--- config.mk ---
export PLATFORM = asap7
export DESIGN_NAME = uart_tx
export DESIGN_NICKNAME = d
export VERILOG_FILES = /design/src/rtl/uart_tx.sv
export SDC_FILE = /design/constraint.sdc
export NUM_CORES = 1
export LEC_CHECK = 0
export BUFFER_PORTS_ARGS = -buffer_cell BUFx2_ASAP7_75t_R
export CORE_AREA = 1 1 9.3 12.8
export CORNER = TC
export DETAILED_ROUTE_END_ITERATION = 8
export DIE_AREA = 0 0 10.3 13.8
export GPL_TIMING_DRIVEN = 0
export PLACE_DENSITY = 0.78
export REMOVE_ABC_BUFFERS = 1
export SKIP_LAST_GASP = 1
export SLEW_MARGIN = 0
export SYNTH_ARGS = -nofsm -noshare
export SYNTH_HDL_FRONTEND = slang
export SYNTH_SLANG_ARGS = --single-unit
--- constraint.sdc ---
# times in ps, capacitances in fF
create_clock -name clk_in -period 590 [get_ports clk_in]
set_clock_uncertainty 5 [all_clocks]
set_input_delay 59 -clock clk_in [delete_from_list [all_inputs] [get_ports clk_in]]
set_output_delay 59 -clock clk_in [all_outputs]
set_load 2 [all_outputs]
--- src/rtl/uart_tx.sv ---
// Buffered 8N1 UART transmitter: small byte FIFO feeding a start/data/stop serialiser.
// Latency: a byte written into an idle, empty transmitter starts its start bit one edge later.
// Backpressure: full is high while the FIFO holds its maximum count; writes made while full are dropped.
module uart_tx #(
  parameter int CLOCK_DIVIDER   = 61,
  parameter int FIFO_DEPTH_LOG2 = 2
) (
  input  logic       clk_in,
  input  logic       reset,
  input  logic [7:0] data_in,
  input  logic       write,
  output logic       full,
  output logic       empty,
  output logic       busy,
  output logic       tx
);

  localparam int DEPTH = 1 << FIFO_DEPTH_LOG2;
  localparam logic [15:0] BAUD_LAST = 16'(CLOCK_DIVIDER - 1);
  localparam logic [FIFO_DEPTH_LOG2:0] CNT_FULL = {1'b1, {FIFO_DEPTH_LOG2{1'b0}}};
  localparam logic [FIFO_DEPTH_LOG2:0] CNT_ONE  = {{FIFO_DEPTH_LOG2{1'b0}}, 1'b1};
  localparam logic [FIFO_DEPTH_LOG2-1:0] PTR_ONE = {{(FIFO_DEPTH_LOG2-1){1'b0}}, 1'b1};

  typedef enum logic [1:0] {
    S_IDLE  = 2'd0,
    S_START = 2'd1,
    S_DATA  = 2'd2,
    S_STOP  = 2'd3
  } state_t;

  logic [7:0]                 r_mem [DEPTH];
  logic [FIFO_DEPTH_LOG2-1:0] r_wr_ptr;
  logic [FIFO_DEPTH_LOG2-1:0] r_rd_ptr;
  logic [FIFO_DEPTH_LOG2:0]   r_count;
  logic [FIFO_DEPTH_LOG2:0]   w_count_nxt;
  logic                       r_full;
  logic                       r_empty;
  logic                       r_busy;

  state_t      r_state;
  state_t      w_state_nxt;
  logic [15:0] r_baud;
  logic [15:0] w_baud_nxt;
  logic [2:0]  r_bit;
  logic [2:0]  w_bit_nxt;
  logic [7:0]  r_shift;
  logic [7:0]  w_shift_nxt;
  logic        r_tx;
  logic        w_tx_nxt;

  logic        w_push;
  logic        w_pop;
  logic        w_bit_end;

  // Full/empty come from the registered count, so a same-cycle pop never frees room for a write.
  assign w_push    = write && !r_full;
  assign w_bit_end = (r_baud == BAUD_LAST);

  assign full  = r_full;
  assign empty = r_empty;
  assign busy  = r_busy;
  assign tx    = r_tx;

  // Occupancy after this edge; push and pop together leave it unchanged.
  always_comb begin
    w_count_nxt = r_count;
    case ({w_push, w_pop})
      2'b10:   w_count_nxt = r_count + CNT_ONE;
      2'b01:   w_count_nxt = r_count - CNT_ONE;
      default: w_count_nxt = r_count;
    endcase
  end

  // FIFO storage; no reset needed since validity is tracked by the count.
  always_ff @(posedge clk_in) begin
    if (w_push && !reset) begin
      r_mem[r_wr_ptr] <= data_in;
    end
  end

  // FIFO pointers, count and the registered status flags.
  always_ff @(posedge clk_in) begin
    if (reset) begin
      r_wr_ptr <= '0;
      r_rd_ptr <= '0;
      r_count  <= '0;
      r_full   <= 1'b0;
      r_empty  <= 1'b1;
      r_busy   <= 1'b0;
    end else begin
      if (w_push) r_wr_ptr <= r_wr_ptr + PTR_ONE;
      if (w_pop)  r_rd_ptr <= r_rd_ptr + PTR_ONE;
      r_count <= w_count_nxt;
      r_full  <= (w_count_nxt == CNT_FULL);
      r_empty <= (w_count_nxt == '0);
      r_busy  <= (w_state_nxt != S_IDLE) || (w_count_nxt != '0);
    end
  end

  // Serialiser state register and datapath registers.
  always_ff @(posedge clk_in) begin
    if (reset) begin
      r_state <= S_IDLE;
      r_baud  <= '0;
      r_bit   <= '0;
      r_shift <= '0;
      r_tx    <= 1'b1;
    end else begin
      r_state <= w_state_nxt;
      r_baud  <= w_baud_nxt;
      r_bit   <= w_bit_nxt;
      r_shift <= w_shift_nxt;
      r_tx    <= w_tx_nxt;
    end
  end

  // Next-state logic: each bit lasts CLOCK_DIVIDER cycles; STOP chains straight into START when data waits.
  always_comb begin
    w_state_nxt = r_state;
    w_baud_nxt  = r_baud;
    w_bit_nxt   = r_bit;
    w_shift_nxt = r_shift;
    w_tx_nxt    = r_tx;
    w_pop       = 1'b0;
    case (r_state)
      S_IDLE: begin
        if (!r_empty) begin
          w_pop       = 1'b1;
          w_shift_nxt = r_mem[r_rd_ptr];
          w_tx_nxt    = 1'b0;
          w_baud_nxt  = '0;
          w_state_nxt = S_START;
        end
      end
      S_START: begin
        if (w_bit_end) begin
          w_baud_nxt  = '0;
          w_bit_nxt   = '0;
          w_tx_nxt    = r_shift[0];
          w_state_nxt = S_DATA;
        end else begin
          w_baud_nxt = r_baud + 16'd1;
        end
      end
      S_DATA: begin
        if (w_bit_end) begin
          w_baud_nxt = '0;
          if (r_bit == 3'd7) begin
            w_tx_nxt    = 1'b1;
            w_state_nxt = S_STOP;
          end else begin
            w_shift_nxt = {1'b0, r_shift[7:1]};
            w_bit_nxt   = r_bit + 3'd1;
            w_tx_nxt    = r_shift[1];
          end
        end else begin
          w_baud_nxt = r_baud + 16'd1;
        end
      end
      S_STOP: begin
        if (w_bit_end) begin
          w_baud_nxt = '0;
          if (!r_empty) begin
            w_pop       = 1'b1;
            w_shift_nxt = r_mem[r_rd_ptr];
            w_tx_nxt    = 1'b0;
            w_state_nxt = S_START;
          end else begin
            w_state_nxt = S_IDLE;
          end
        end else begin
          w_baud_nxt = r_baud + 16'd1;
        end
      end
      default: begin
        w_state_nxt = S_IDLE;
        w_tx_nxt    = 1'b1;
      end
    endcase
  end

endmodule

## Word-level counts from Yosys, hierarchy flattened

Memories as Yosys holds them, arrays and structs flattened. A register that Yosys moved wholly into a read port is not among the register bits.
Index checks and enable logic that the tools add are counted.

| word-level totals | value |
|---|---|
| register bits after elaboration | 40 |
| bits in latches | 0 |
| RAM bits | 32 |
| bits in read-only memories | 0 |
| bits of input ports | 11 |
| output and inout bits | 4 |
| logic and storage cells | 79 |
| memories kept | 1 |

Memories:

| memory | words | bits a word | read ports | clocked after memory_dff | wr ports | RTL line | RTL |
|---|---|---|---|---|---|---|---|
| r_mem | 4 | 8 | 1 | 1 | 1 | 31 | `logic [7:0] r_mem [DEPTH];` |

| cells by class | value |
|---|---|
| add/subtract/negate cells | 6 |
| $mul | 0 |
| div/mod/pow operators | 0 |
| order comparisons | 0 |
| eq/ne operators | 13 |
| shifts and indexed selects | 0 |
| mux-type cells | 33 |
| bitwise gates (word level) | 0 |
| reductions and logical operators | 15 |

Operators by type and width:

| kind | count |
|---|---|
| $mux 16 | 2 |
| $mux 8 | 4 |
| $pmux 16 s2 | 1 |
| $pmux 8 s3 | 1 |
| $add 16x1->16 const B | 1 |
| $eq 16x6->1 const B | 1 |
| $mux 2 | 7 |
| $pmux 3 s2 | 2 |
| $mux 1 | 10 |
| $ne 2x2->1 const B | 5 |
| $mux 3 | 3 |
| $pmux 2 s4 | 1 |
| $reduce_and 4->1 | 2 |
| $add 3x1->3 const B | 2 |
| $eq 2x2->1 const B | 3 |
| $eq 3x3->1 const B | 2 |
| $reduce_bool 3->1 | 2 |
| $add 2x1->2 const B | 2 |
| $eq 2x1->1 const B | 2 |
| $pmux 1 s4 | 1 |
| $reduce_bool 2->1 | 2 |
| $logic_not 3->1 | 1 |
| $reduce_and 3->1 | 1 |
| $reduce_or 3->1 | 1 |
| 6 further kinds | 8 |

## Longest topological paths before layout

| depth | value |
|---|---|
| depth after elaboration | 7 |
| mapped depth | 12 |
| depth with buffers taken out | 11 |

## Worst setup path after synthesis

Ideal clock, no wire load.

| timing | value |
|---|---|
| path kind | flip-flop to flip-flop |
| start point | reg r_empty (netlist: empty) |
| end point | reg r_busy (netlist: busy) |
| setup time | 6.9 ps |
| data arrival time | 430.9 ps |
| data required time | 578.1 ps |
| slack | 147.2 ps |
| stages on the path, launching flop included | 13 |
| buffers on the path | 1 |
| clock period less this slack | 442.8 ps |
| cells stage by stage | DFFHQNx1 BUFx2 INVx1 OR3x1 OR3x1 AO21x1 FAx1 OR2x2 OR3x1 AO21x1 OA21x2 AND4x1 OR4x1 |

| between the ends | value |
|---|---|
| word-level cells in the longest chain between the ends | 7 |
| elaborated cells on any way between the ends | 13 |
| classes of those cells | eq/ne (2); mux (8); reduce/logical (3) |

RTL lines:

| what | RTL line | RTL |
|---|---|---|
| start, declared | 37 | `logic r_empty;` |
| start signal, assigned | 95 | `r_empty <= (w_count_nxt == '0);` |
| $mux 1 | 127, 163 |  |
| $mux 1 | 161 | `if (w_bit_end) begin` |
| $pmux 1 s2 | 125 | `case (r_state)` |
| $eq 2x1->1 or $eq 2x2->1 (tied branches) | 67 | `case ({w_push, w_pop})` |
| $pmux 3 s2 | 67 |  |
| $reduce_bool 3->1 | 96 | `r_busy <= (w_state_nxt != S_IDLE) \|\| (w_count_nxt != '0);` |
| $logic_or 1x1->1 (*) | 96 |  |
| end signal, assigned | 96 |  |
| end, declared | 38 | `logic r_busy;` |

Mark *: on every way between the ends. The rest lies on a longest branch, timed or not.
A chain may end at the register's enable or synchronous reset.

## Worst setup path in the final report

Same ends and word-level chain as after synthesis.

==> reports/results.txt <==
IO Pins -> 15
Multi-input gate area -> 30.9 sq um
GR Util All Layers -> 0.0806
Grt total ovfl -> 0
Largest net degree at the start of global routing -> 33
CTS Sinks -> 74
Reg2reg start -> empty$_SDFF_PP1_
Start point of the critical path -> empty$_SDFF_PP1_
Tmin final -> 481 ps
Post-route clock period utilization -> 0.816
H-tree depth -> 3
Inserted Clock Buffers -> 9
Static Leak -> 48.2 nW
Crit-path slowest cell -> DFFHQNx1
Final Slew Violations -> 0
Area delta synth->final -> 5.59%
Postcts setup bufs -> 0
Status -> complete, no violations
CP arrival -> 539 ps
Setup TNS -> 0 ps
Seq. cell area -> 21.6 sq um
Clock root buffer master -> BUFx4
Max Fanout on Critical Path -> 8
Clock Path Buffers -> 2
DR DRC count -> 0
Final setup viols -> 0
Worst-path clk slew -> 24 ps
CP required -> 648 ps
Mean cell area of the mapped netlist -> 0.124 sq um
Core ar. -> 95.9 sq um
N_diodes -> 0
Sequential share of the synthesized area -> 0.385
Number of port buffers -> 14
# hold bufs at CTS -> 0
Register bit count reported by yosys -> 74
Peak Freq -> 2080 MHz
Critical Path, Cell by Cell -> INVx1 > OR3x1 > OR3x1 > AO21x1 > FAx1 > OR2x2 > OR3x1 > AO21x1 > OA21x2 > AND4x1 > OR4x1
GP Congestion -> 0.561
CTS tree -> built
Synth cell types -> 33
Worst slew pin tran -> 265 ps
Fillers -> 522
Via Count -> 3681
Antenna Nets Post-Route -> 0
Vias per cell -> 6.83
Final hold vios -> 0
Drt wl/cell -> 1.66 microns
Global-route wire length before repair -> 1530 microns
Die W -> 10.3 microns
FP Rows -> 43
Core Util, Final -> 0.618
Detailed Routing Iterations Pass 1 -> 4
Synth area leaders -> DFFHQNx1 (38%), NAND2x1 (8.7%), AO21x1 (6.7%)
Worst Hold Class -> input pin to register
Yosys top cell by area -> DFFHQNx1
Setup repair after global routing missed its margin -> false
Worst skew pair latency -> 64 ps
MaxCap Viol Count -> 0
Die height -> 13.8 microns
Startpoint Class -> register
Resized Gates After CTS -> 0
Synth top area share -> 0.385
Final wirelength -> 894 microns
Worst setup path class -> register to register
Net count, final -> 461
Slowest cell delay on critical path -> 86 ps
Cells after Synth -> 451
Layout cell share with drive strength beyond 1 -> 0.210
Effective utilization at floorplan -> 0.585
Worst vdd ir -> 3870 uV
DP HPWL -> 627 microns
CP Capture Type -> register
Max-slew headroom -> 0.170
Cell area power density -> 10500 nW/um^2
YS warnings -> 1
Die area -> 142 sq um
1st-iter DRT viols -> 174
Most numerous cell on the critical path -> OR3x1
Hold_sp -> data_in[7]
Syn Std Cell Area -> 56.1 sq um
Vias in the first global route -> 3587
routing by layer:
metal / track usage / vias up / share of wire / wire length, microns
M5: 0.0303 / 0 / 0.023 / 21
M1: - / 1546 / - / -
M3: 0.180 / 148 / 0.53 / 477
M2: 0.163 / 1968 / 0.38 / 343
M7: 0 / - / 0 / 0
M4: 0.0162 / 19 / 0.057 / 51
M6: 0 / 0 / 0 / 0
cells by family (layout without fill, tap and decap cells):
| family | Yosys count | count (layout) | share of synthesized area |
|---|---|---|---|
| adders and majority gates | 1 | 1 | 0.00364 |
| and+or+nand+nor | 193 | 193 | 0.318 |
| xor gates and xnor gates | 4 | 4 | 0.0114 |
| buffers and inverters | 64 | 66 | 0.0655 |
| AOI/OAI and AO/OA | 115 | 115 | 0.217 |
| DFF | 74 | 74 | 0.385 |
report_power, final:
group	internal, mW	switching (mW)
logic	0.132	0.103
clock network	0.0486	0.0497
registers	0.239	0.0487
total	0.419	0.201
Yosys cell counts:
library cell	number
AND2x2	10
AND3x1	23
AND4x1	11
AND5x1	1
AO21x1	43
AO221x1	1
AO32x1	1
AOI211x1	4
AOI21x1	11
AOI22x1	1
BUFx2	25
BUFx3	1
BUFx6f	1
DFFHQNx1	74
FAx1	1
INVx1	37
NAND2x1	56
NAND3x1	3
NOR2x1	39
NOR3x1	4
OA211x2	21
OA21x2	23
OA33x2	1
OAI21x1	8
OAI22x1	1
OR2x2	4
OR3x1	28
OR3x2	2
OR4x1	8
OR4x2	1
OR5x1	3
XNOR2x2	3
XOR2x2	1
worst paths after layout:
| kind | endpoint | slack [ps] | cells past startpoint |
|---|---|---|---|
| hold / removal | r_mem[3][7]$_DFFE_PP_ | 14 | 2 |
| setup reg to reg | busy$_SDFF_PP0_ | 109 | 11 |
| hold reg to reg | r_shift[6]$_SDFFE_PP0P_ | 56 | 1 |
| setup / recovery | busy$_SDFF_PP0_ | 109 | 11 |
state kept, by name (all words and copies together), names as in the netlist, named ones only:
register,cells
r_shift,8
r_count,3
r_wr_ptr,2
r_state,2
busy,1
r_rd_ptr,2
full,1
tx,1
r_baud,16
empty,1
r_bit,3
r_mem,32
worst max-delay path, delay by kind of cell (launching register included):
kind,cells,cell delay (ps)
AOI/OAI and AO/OA,3,76
adders and majority gates,1,55
DFF,1,86
and+or+nand+nor,6,222
buffers and inverters,1,35
final cells by class:
cell class                      count  share of cell area
Clock buffer                       14              0.0268
Sequential cell                    74               0.364
Clock inverter                      1             0.00123
Timing Repair Buffer               14              0.0172
Multi-Input combinational cell    313               0.521
Tap cell                           86              0.0423
Inverter                           37              0.0273
placed cells by master (no fill, tap or decap), types with 2 or more instances in the layout:
master | synthesis | final
AND2x2 | 10 | 10
AND3x1 | 23 | 23
AND4x1 | 11 | 11
AO21x1 | 43 | 43
AOI211x1 | 4 | 4
AOI21x1 | 11 | 11
BUFx10 | 0 | 2
BUFx2 | 25 | 16
BUFx4 | 0 | 9
DFFHQNx1 | 74 | 74
INVx1 | 37 | 37
NAND2x1 | 56 | 56
NAND3x1 | 3 | 3
NOR2x1 | 39 | 39
NOR3x1 | 4 | 4
OA211x2 | 21 | 21
OA21x2 | 23 | 23
OAI21x1 | 8 | 8
OR2x2 | 4 | 4
OR3x1 | 28 | 28
OR3x2 | 2 | 2
OR4x1 | 8 | 8
OR5x1 | 3 | 3
XNOR2x2 | 3 | 3
metrics by stage:
| stage | hold WS, ps | instance area [sq um] | cells | setup slack (ps) | total power, mW |
|---|---|---|---|---|---|
| floorplan | 48.7 | 54.1 | 424 | 139 | 0.500 |
| global placement | 56.1 | 57.6 | 524 | 116 | 0.524 |
| detailed placement | 56.8 | 57.6 | 524 | 114 | 0.528 |
| CTS | 14.0 | 59.3 | 539 | 108 | 0.622 |
| global route | 11.5 | 59.3 | 539 | 90.8 | 0.643 |
| finish | 14.4 | 59.3 | 539 | 109 | 0.621 |
Power figures use the tool's default switching activity.
